<file path="src/rtl/alu_nibble_sequencer.sv">
// alu_nibble_sequencer: drives one 4-bit 74181-style slice a nibble per clock and
// assembles the WIDTH-bit result, returned on a valid/ready response channel.
module alu_nibble_sequencer #(
  parameter int WIDTH = 16
) (
  input  logic             clk,
  input  logic             rst_n,
  input  logic             req_valid,
  output logic             req_ready,
  input  logic [3:0]       req_s,
  input  logic [WIDTH-1:0] req_a,
  input  logic [WIDTH-1:0] req_b,
  input  logic             req_c_in,
  output logic [3:0]       alu_s,
  output logic [3:0]       alu_a,
  output logic [3:0]       alu_b,
  output logic             alu_c_in,
  input  logic [3:0]       alu_f,
  input  logic             alu_c_out,
  output logic             rsp_valid,
  input  logic             rsp_ready,
  output logic [WIDTH-1:0] rsp_f,
  output logic             rsp_c_out
);
  localparam int NNIB = WIDTH / 4;
  localparam int IW = NNIB > 1 ? $clog2(NNIB) : 1;
  typedef enum logic [1:0] {IDLE, RUN, DONE} state_t;
  state_t           state_q;
  logic [IW-1:0]    idx_q;
  logic [3:0]       s_q;
  logic [WIDTH-1:0] a_q, b_q, f_q, f_d;
  logic             c_q, co_q, last;
  // Operands shift right so the active nibble is always at [3:0] and drains to zero by DONE.
  assign last = idx_q == IW'(NNIB - 1);
  assign f_d = (f_q >> 4) | (WIDTH'(alu_f) << (WIDTH - 4));
  assign req_ready = state_q == IDLE;
  assign rsp_valid = state_q == DONE;
  assign rsp_f = f_q;
  assign rsp_c_out = co_q;
  assign alu_s = s_q;
  assign alu_a = a_q[3:0];
  assign alu_b = b_q[3:0];
  assign alu_c_in = c_q;
  always_ff @(posedge clk) begin
    if (!rst_n) begin
      state_q <= IDLE;
      idx_q <= '0;
      s_q <= '0;
      a_q <= '0;
      b_q <= '0;
      f_q <= '0;
      c_q <= 1'b0;
      co_q <= 1'b0;
    end else begin
      case (state_q)
        IDLE: if (req_valid) begin
          s_q <= req_s;
          a_q <= req_a;
          b_q <= req_b;
          c_q <= req_c_in;
          idx_q <= '0;
          state_q <= RUN;
        end
        RUN: begin
          f_q <= f_d;
          a_q <= a_q >> 4;
          b_q <= b_q >> 4;
          c_q <= last ? 1'b0 : alu_c_out;
          s_q <= last ? 4'h0 : s_q;
          idx_q <= last ? '0 : idx_q + IW'(1);
          if (last) begin
            co_q <= alu_c_out;
            state_q <= DONE;
          end
        end
        DONE: if (rsp_ready) state_q <= IDLE;
        default: state_q <= IDLE;
      endcase
    end
  end
endmodule

</file>
<file path="config.mk">
export PLATFORM = ihp-sg13g2
export DESIGN_NAME = alu_nibble_sequencer
export DESIGN_NICKNAME = d
export VERILOG_FILES = /design/src/rtl/alu_nibble_sequencer.sv
export SDC_FILE = /design/constraint.sdc
export NUM_CORES = 1
export LEC_CHECK = 0
export BUFFER_PORTS_ARGS = -buffer_cell sg13g2_buf_2
export CAP_MARGIN = 20
export CORE_UTILIZATION = 54
export CTS_BUF_LIST = sg13g2_buf_8
export DETAILED_ROUTE_END_ITERATION = 10
export PLACE_DENSITY = 0.83
export SLEW_MARGIN = 20
export SYNTH_ARGS = -nofsm -noshare
export SYNTH_HDL_FRONTEND = slang
export SYNTH_SLANG_ARGS = --single-unit
</file>
<file path="constraint.sdc">
create_clock -name clk -period 1 [get_ports clk]
set_clock_uncertainty 0.1 [all_clocks]
set_input_delay 0.1 -clock clk [delete_from_list [all_inputs] [get_ports clk]]
set_output_delay 0.1 -clock clk [all_outputs]
set_load 0.05 [all_outputs]
</file>
==> flow_metrics.tcl, run 1 <==
set metrics [dict create \
    dr_total_vias 3117 \
    area_growth_pct 59.3 \
    ys_warn_count 1 \
    layout_commonest_cell "buf_2" \
    crit_slowest_cell "dfrbpq_2" \
    ff2ff_path_depth 6 \
    postLayoutCoreUtil 0.904 \
    io_pins 78 \
    ys_seq_elements 58 \
    drtIter0Drc 349 \
    port_buffers 77 \
    antenna_cells 0 \
    cp_max_fo 5 \
    worst_r2r_endpoint "alu_s[0]" \
    slew_viol_final 0 \
    fanout_violations 1 \
    worstMarginPinSlew_ns 0.220 \
    grt_usage 0.100 \
    p_comb_frac 0.127 \
    gp_congestion 0.552 \
    routed_wl_mm 15.0 \
    cts_tree "done" \
    cts.sinks 58 \
    violations "max-fanout violations, negative setup slack" \
    power_w 0.00620 \
    hold_viol_final 0 \
    final_cell_mix "buf_2 (86), tiehi (58), dfrbpq_1 (56)" \
    postSynthCellCount 297 \
    rows 24 \
    wl_per_cell_microns 29.0 \
    p_per_area_nw_per_um2 804 \
    p_leak_nw 136 \
    core_sq_um 8530 \
    ir_worst_vdd_v 0.0119 \
    start_util 0.567 \
    tns_ns -0.955 \
    wl_metal4_mm 1.42 \
    r2r-start "state_q[0]" \
    whs_endpoint "alu_c_in" \
    grt_pass1_wl_mm 18.7 \
    rrSetupSlack_ns -0.09 \
    whs_path_depth 3 \
    die_h_microns 130 \
    cts_made_buffers 17 \
    syn_area_per_cell_sq_um 16.3 \
    overflow 0 \
    min_period_ns 1.09 \
    grt_max_degree 17 \
    layout-drive-gt1-share 0.329 \
    wl_metal2_mm 8.04 \
    synth_cell_types 20 \
    max_freq_mhz 914 \
    critical_path_required_ns 0.98 \
    cp.arrival_ns 1.07 \
    min_from "alu_c_out" \
    grt_pass1_vias 2790 \
    antenna_found_initial 0 \
    cts_root_buf "buf_8" \
    holdWs_ns 0.0110 \
    clockPowerShare 0.331 \
    fin_nets 552 \
    startpoint_type "register" \
    clock_path_buffers 2 \
    post-route-period-util 1.09 \
    route.metal3.wl_mm 5.54 \
    dp_hpwl_mm 7.57 \
    drc 0 \
    path_clk_slew_ns 0.03 \
    syn_area_sq_um 4840 \
    crit_type "register to register" \
    p_sw_frac 0.205 \
    antenna_left 0 \
    htree_levels 4 \
    die_x_microns 130 \
    pwr-share-seq 0.542 \
    seq_area_frac_synth 0.587 \
    rsz0062_at_grt "true" \
    tap_cells 0 \
    cpPeakStageDelay_ns 0.21 \
    path_cells "buf_8 -> nor2_2 -> a221oi_1 -> buf_2 -> nand2_1 -> o21ai_1" \
    p_switching_w 0.00127 \
    outcome "finished, violations left" \
    internal_power_w 0.00493 \
    endpoint_kind "register" \
    dr.pass1.iters 5 \
    maxCapViolCount 0 \
    dieArea_sq_um 16800 \
    setup_viol 30 \
    via_per_inst 6.01 \
    relSlewSlack 0.912 \
    clk_latency_ns 0.23 \
    layout_setup_ws_ns -0.0936 \
    hp-class "input pin to register" \
]
area by class of cell:
| type | instances | area [sq um] |
|---|---|---|
| clock buffers | 17 | 401 |
| clock inverters | 15 | 81.6 |
| fillers | 223 | 822 |
| inverters | 15 | 85.3 |
| multi-input cells | 192 | 1850 |
| flip-flops and latches | 58 | 2840 |
| tie cells | 58 | 421 |
| repair buffers | 164 | 2030 |
through the flow:
stage	instances	worst slack (ns)	cell area, sq um
after floorplan	354	-0.0100	5260
after global placement	439	-0.0166	6050
after detailed placement	439	-0.0758	6050
after CTS	515	0.00120	7260
after global routing	519	-0.167	7710
final	519	-0.0936	7710
worst max-delay path by stage:
| stage | slack [ns] | endpoint | cells past startpoint | startpoint |
|---|---|---|---|---|
| after floorplan | -0.01 | a_q[12] | 4 | state_q[0] |
| after global placement | -0.02 | alu_s[0] | 6 | state_q[0] |
| after detailed placement | -0.08 | a_q[2] | 5 | state_q[0] |
| after CTS | 0.001 | a_q[12] | 5 | state_q[0] |
| after global routing | -0.17 | alu_s[0] | 6 | state_q[0] |
| final | -0.09 | alu_s[0] | 6 | state_q[0] |
synth_stat cells:
cell type	count	share of area
a21o_1	1	0.0026
a21oi_1	67	0.13
a221oi_1	1	0.0030
a22oi_1	1	0.0022
and2_1	3	0.0056
buf_1	17	0.025
buf_2	13	0.024
buf_4	1	0.0030
dfrbpq_1	58	0.59
inv_1	14	0.016
inv_2	1	0.0015
mux2_1	2	0.0075
nand2_1	60	0.090
nand2b_1	2	0.0037
nand3_1	9	0.017
nor2_1	4	0.0060
nor2b_1	3	0.0056
nor3_1	1	0.0019
o21ai_1	38	0.071
tiehi	1	0.0015
critical path, delay by kind of cell (launching register included):
family | cells | cell delay, ns
compound gates | 2 | 0.27
buf+inv | 2 | 0.25
flops | 1 | 0.21
simple gates | 2 | 0.11
routing by layer:
metal   up-vias  part of all wire  GRT usage
Metal5        -            0.0035          0
Metal1     1405                 -          -
Metal3      233              0.37      0.132
Metal2     1470              0.53      0.286
Metal4        9             0.094    0.00193
state kept, by name, summed over array words and instances (netlist names):
name,cells
idx_q,2
alu_s,4
a_q,16
state_q,2
rsp_f,16
b_q,16
rsp_c_out,1
alu_c_in,1
cells by family after synthesis:
kind of cell           after synthesis  synth area share
AO/OA/AOI/OAI                      108             0.205
AND/OR/NAND/NOR                     82             0.130
flip-flops                          58             0.587
buffers and inverters               46            0.0701
multiplexers                         2           0.00749
other                                1           0.00150
power groups by stage:
stage / sequential (W) / combinational (W) / clock, W
2_1_floorplan: 0.00340 / 0.000284 / 0
3_3_place_gp: 0.00337 / 0.000491 / 0
3_5_place_dp: 0.00337 / 0.000505 / 0
4_1_cts: 0.00335 / 0.000618 / 0.00202
5_1_grt: 0.00337 / 0.000834 / 0.00218
6_report: 0.00336 / 0.000788 / 0.00205
timing repair:
item | 4_1_cts | 5_1_grt
hold buffers | 43 | 0
pin swaps | 2 | 23
setup buffers | 1 | 5
endpoints found under the setup margin | 39 | 51
hold endpoints to repair | 42 | 0
gates resized for setup | 12 | 74
(Power assumes the default switching activity.)
==> run 2, diff against run 1 <==
--- a/config.mk
+++ b/config.mk
@@ -10,7 +10,8 @@
 export CORE_UTILIZATION = 54
 export CTS_BUF_LIST = sg13g2_buf_8
 export DETAILED_ROUTE_END_ITERATION = 10
-export PLACE_DENSITY = 0.83
+export PLACE_DENSITY = 0.93
+export REMOVE_ABC_BUFFERS = 1
 export SLEW_MARGIN = 20
 export SYNTH_ARGS = -nofsm -noshare
 export SYNTH_HDL_FRONTEND = slang
==> run 2 against run 1 <==
- flip-flop and latch count did not move
- the run still ends with max-fanout violations, negative setup slack unresolved
- via count rose by 8.5%
- worst hold slack improved by 0.038 ns
- sequential share of layout area rose by 0.22 points
- power rose by 0.10%
- largest cell class unchanged
- sequential power barely moved
- fmax fell by 7.5%
- final area fell by 0.59%
- die area did not move
- clock-buffer cell count did not move
- final cell count fell by 0.19%
==> flow_metrics.tcl, run 2 (same netlist as run 1, synthesis figures left out) <==
set metrics [dict create \
    outcome "finished, violations left" \
    violations "max-fanout violations, negative setup slack" \
    grt_max_degree 17 \
    start_util 0.567 \
    io_pins 78 \
    clockPowerShare 0.325 \
    setup_viol 58 \
    fanout_violations 1 \
    cp.arrival_ns 1.17 \
    path_cells "inv_1 -> a21oi_1 -> buf_4 -> buf_1 -> o21ai_1 -> a21oi_1" \
    crit_type "register to register" \
    cts_tree "done" \
    cts_root_buf "buf_8" \
    layout_setup_ws_ns -0.183 \
    tap_cells 0 \
    routed_wl_mm 17.5 \
    final_cell_mix "buf_2 (88), tiehi (58), dfrbpq_1 (56)" \
    p_switching_w 0.00129 \
    hold_viol_final 0 \
    dr.pass1.iters 5 \
    worstMarginPinSlew_ns 0.206 \
    layout_commonest_cell "buf_2" \
    wl_metal2_mm 8.60 \
    post-route-period-util 1.18 \
    antenna_found_initial 0 \
    dr_total_vias 3381 \
    drc 0 \
    grt_pass1_vias 2988 \
    p_sw_frac 0.208 \
    tns_ns -5.16 \
    endpoint_kind "register" \
    min_period_ns 1.18 \
    relSlewSlack 0.918 \
    drtIter0Drc 445 \
    die_h_microns 130 \
    cts_made_buffers 17 \
    cp_max_fo 5 \
    die_x_microns 130 \
    ir_worst_vdd_v 0.00914 \
    hp-class "input pin to register" \
    cpPeakStageDelay_ns 0.21 \
    area_growth_pct 58.3 \
    ff_latch_area_sq_um 2840 \
    n_fill_cell 222 \
    cts.sinks 58 \
    core_sq_um 8530 \
    port_buffers 77 \
    path_clk_slew_ns 0.03 \
    p_per_area_nw_per_um2 810 \
    critical_path_required_ns 0.99 \
    layout-drive-gt1-share 0.295 \
    maxCapViolCount 0 \
    slew_viol_final 0 \
    place_inst 436 \
    multi_input_area_sq_um 1760 \
    rsz0062_at_grt "true" \
    crit_slowest_cell "dfrbpq_2" \
    max_freq_mhz 845 \
    highest_layer "Metal5" \
    wl_per_cell_microns 33.7 \
    grt_usage 0.121 \
    dp_hpwl_mm 8.35 \
    rows 24 \
    internal_power_w 0.00491 \
    gp_congestion 0.511 \
    startpoint_type "register" \
    htree_levels 4 \
    p_leak_nw 140 \
    pwr-share-seq 0.542 \
    wl_metal4_mm 2.62 \
    layout.cells.non_filler 518 \
    antenna_left 0 \
    grt_pass1_wl_mm 22.3 \
    route.metal3.wl_mm 6.22 \
    dieArea_sq_um 16800 \
    p_comb_frac 0.133 \
    antenna_cells 0 \
    cp_common_cell "a21oi_1" \
    overflow 0 \
    clock_path_buffers 2 \
    via_per_inst 6.53 \
    clk_latency_ns 0.23 \
    fin_nets 560 \
]
[run 2: cell types whose count changed in the layout (fill, tap and decap cells not counted), sizes merged]
cell	previous run	this run
buf	138	147
dlygate4sd3	43	42
inv	30	21
[run 2: path summary, 6_finish.rpt]
path	start	to	slack, ns	cells past startpoint
worst max register to register	state_q[0]	alu_c_in	-0.18	6
worst min-delay path	rst_n	state_q[1]	0.05	3
worst max-delay path	state_q[0]	alu_c_in	-0.18	6
worst min register to register	alu_s[3]	alu_s[3]	0.20	2
[run 2: metal layers]
layer | up-vias | GRT usage
Metal1 | 1415 | -
Metal2 | 1617 | 0.346
Metal3 | 342 | 0.142
Metal4 | 7 | 0.0289
Metal5 | - | 0
[run 2: timing repair]
action,CTS,global route
pin swaps,1,10
hold endpoints to repair,42,0
resized for setup,13,46
hold buffers,42,0
setup buffers,2,15
setup endpoints to repair,49,59
[run 2: metrics by stage]
stage	util	worst slack [ns]	hold WS, ns	total power (W)	cell area [sq um]
2_1_floorplan	-	-0.747	0.0865	0.00364	5000
3_5_place_dp	0.716	-0.0673	0.171	0.00391	6110
6_report	0.898	-0.183	0.0495	0.00621	7670
4_1_cts	0.852	-0.00511	0.00814	0.00595	7280
3_3_place_gp	0.716	0.0215	0.167	0.00388	6110
5_1_grt	0.898	-0.217	0.0371	0.00634	7670
[run 2: worst max-delay path: cells and delay by family, from the launching register on]
kind	cells	cell delay, ns
buf+inv	3	0.37
compound gates	3	0.36
flops	1	0.21
[run 2: final cells by class]
| cell class | count | share of cell area |
|---|---|---|
| flip-flops and latches | 58 | 0.371 |
| repair buffers | 172 | 0.277 |
| inverters | 15 | 0.0109 |
| tie cells | 58 | 0.0549 |
| clock buffers | 17 | 0.0523 |
| clock inverters | 6 | 0.00426 |
| multi-input cells | 192 | 0.230 |
[run 2: power by group through the flow]
stage	Sequential [W]	Clock (W)	Combinational, W
3_3_place_gp	0.00336	0	0.000515
5_1_grt	0.00337	0.00210	0.000871
4_1_cts	0.00335	0.00194	0.000656
2_1_floorplan	0.00345	0	0.000192
6_report	0.00336	0.00202	0.000828
3_5_place_dp	0.00337	0	0.000535
==> run 3, diff against run 2 <==
--- a/config.mk
+++ b/config.mk
@@ -10,7 +10,8 @@
 export CORE_UTILIZATION = 54
 export CTS_BUF_LIST = sg13g2_buf_8
 export DETAILED_ROUTE_END_ITERATION = 10
-export PLACE_DENSITY = 0.93
+export PLACE_DENSITY = 0.83
+export RECOVER_POWER = 50
 export REMOVE_ABC_BUFFERS = 1
 export SLEW_MARGIN = 20
 export SYNTH_ARGS = -nofsm -noshare
==> run 3 against run 2 <==
- the run still ends with max-fanout violations, negative setup slack unresolved
- fmax up 9.4%
- sequential share of layout area down 0.73 points
- non-clock buffer count down 3
- largest power group unchanged
==> flow_metrics.tcl, run 3 (same netlist as run 1, synthesis figures left out) <==
set metrics [dict create \
    cp_max_fo 8 \
    grt_pass1_vias 2940 \
    power_w 0.00623 \
    wl_per_cell_microns 32.1 \
    dieArea_sq_um 16800 \
    cts_tree "done" \
    cts_root_buf "buf_8" \
    drc 0 \
    critical_path_required_ns 1.00 \
    dpl_cell_area_sq_um 6140 \
    cts_made_buffers 17 \
    setup.worst_path.end "a_q[1]" \
    rows 24 \
    design_area_sq_um 7820 \
    startpoint "state_q[0]" \
    io_pins 78 \
    grt_pass1_wl_mm 20.5 \
    layout.cells.non_filler 515 \
    r2r-start "state_q[0]" \
    slew_viol_final 0 \
    grt_usage 0.110 \
    fanout_violations 1 \
    htree_levels 4 \
    dp_hpwl_mm 7.57 \
    antenna_left 0 \
    maxCapViolCount 0 \
    startpoint_type "register" \
    overflow 0 \
    rrSetupSlack_ns -0.08 \
    layout_setup_ws_ns -0.0812 \
    grt_max_degree 17 \
    clock_path_buffers 2 \
    final_cell_mix "buf_2 (75), tiehi (58), dfrbpq_1 (56)" \
    p_per_area_nw_per_um2 797 \
    layout_commonest_cell "buf_2" \
    crit_type "register to register" \
    outcome "finished, violations left" \
    area_growth_pct 61.5 \
    hold_viol_final 0 \
    die_h_microns 130 \
    path_clk_slew_ns 0.03 \
    post-route-period-util 1.08 \
    cp.arrival_ns 1.09 \
    ir_worst_vdd_v 0.0125 \
    start_util 0.567 \
    cts.sinks 58 \
    via_per_inst 6.42 \
    max_freq_mhz 925 \
    core_sq_um 8530 \
    rsz0062_at_grt "true" \
    place_inst 437 \
    dr_total_vias 3304 \
    routed_wl_mm 16.5 \
    tap_cells 0 \
    gp_congestion 0.535 \
    worstMarginPinSlew_ns 0.229 \
    antenna_cells 0 \
    antenna_found_initial 0 \
    endpoint_kind "register" \
    min_period_ns 1.08 \
    layout-drive-gt1-share 0.342 \
    violations "max-fanout violations, negative setup slack" \
    relSlewSlack 0.909 \
    fin_nets 557 \
    worst_r2r_endpoint "a_q[1]" \
    hp-class "input pin to register" \
    setup_viol 42 \
    die_x_microns 130 \
    port_buffers 77 \
    holdWs_ns 0.0569 \
    p_leak_nw 137 \
    dr.pass1.iters 5 \
    ff2ff_path_depth 7 \
    clk_latency_ns 0.23 \
    drtIter0Drc 494 \
]
[run 3: changes by cell type in the layout (fill, tap and decap cells not counted)]
| cell | delta |
|---|---|
| a21oi_1 | -29 |
| nor3_2 | +1 |
| nor2_2 | +2 |
| nor3_1 | -1 |
| buf_8 | +2 |
| dlygate4sd3_1 | -2 |
| inv_4 | +1 |
| nor2_1 | -2 |
| buf_1 | +9 |
| buf_2 | -13 |
| buf_4 | +1 |
| a21oi_2 | +29 |
| inv_1 | -1 |
[run 3: power by group]
group | switching, W | internal, W
Sequential | 0.0000712 | 0.00330
Combinational | 0.000470 | 0.000375
Clock | 0.000765 | 0.00125
[run 3: worst max-delay path, cell delays in order (launching register included)]
cell      delay (ns)
dfrbpq_2        0.20
buf_4           0.10
inv_4           0.04
a21o_2          0.17
buf_8           0.10
buf_8           0.09
a21oi_2         0.09
a21oi_2         0.07
[run 3: per-layer routing]
metal / up-vias / wire [microns] / GRT usage
Metal1: 1414 / - / -
Metal2: 1572 / 8160 / 0.316
Metal3: 318 / 5910 / 0.137
Metal5: - / 0 / 0
Metal4: 0 / 2460 / 0.0135
[run 3: how the worst min path moves through the flow]
stage / slack [ns] / cells past startpoint / from / end
detailed placement: 0.17 / 3 / req_a[4] / a_q[4]
finish: 0.06 / 3 / alu_c_out / alu_c_in
global placement: 0.17 / 3 / req_a[0] / a_q[0]
floorplan: 0.09 / 1 / rst_n / rsp_c_out
CTS: 0.003 / 3 / alu_c_out / alu_c_in
global route: 0.08 / 3 / rst_n / rsp_f[9]
[run 3: metrics by stage]
step           setup WS [ns]  setup TNS (ns)   util
2_1_floorplan         -0.747          -30.44      -
3_3_place_gp         0.00167               0  0.719
3_5_place_dp         -0.0852           -2.29  0.719
4_1_cts              0.00231               0  0.857
5_1_grt              -0.0946           -2.77  0.916
6_report             -0.0812           -1.66  0.916
[run 3: repair_timing]
item | 4_1_cts | 5_1_grt
endpoints found under the setup margin | 47 | 54
endpoints found under the hold margin | 40 | 0
setup buffers | 4 | 12
resized for setup | 13 | 76
pin swaps | 2 | 22
hold buffers | 40 | 0
cloned | 0 | 0
[run 3: layout make-up]
cell class | count | area [sq um]
repair buffers | 169 | 2100
fillers | 187 | 713
flip-flops and latches | 58 | 2840
inverters | 15 | 88.9
clock buffers | 17 | 401
tie cells | 58 | 421
multi-input cells | 192 | 1930
clock inverters | 6 | 32.7
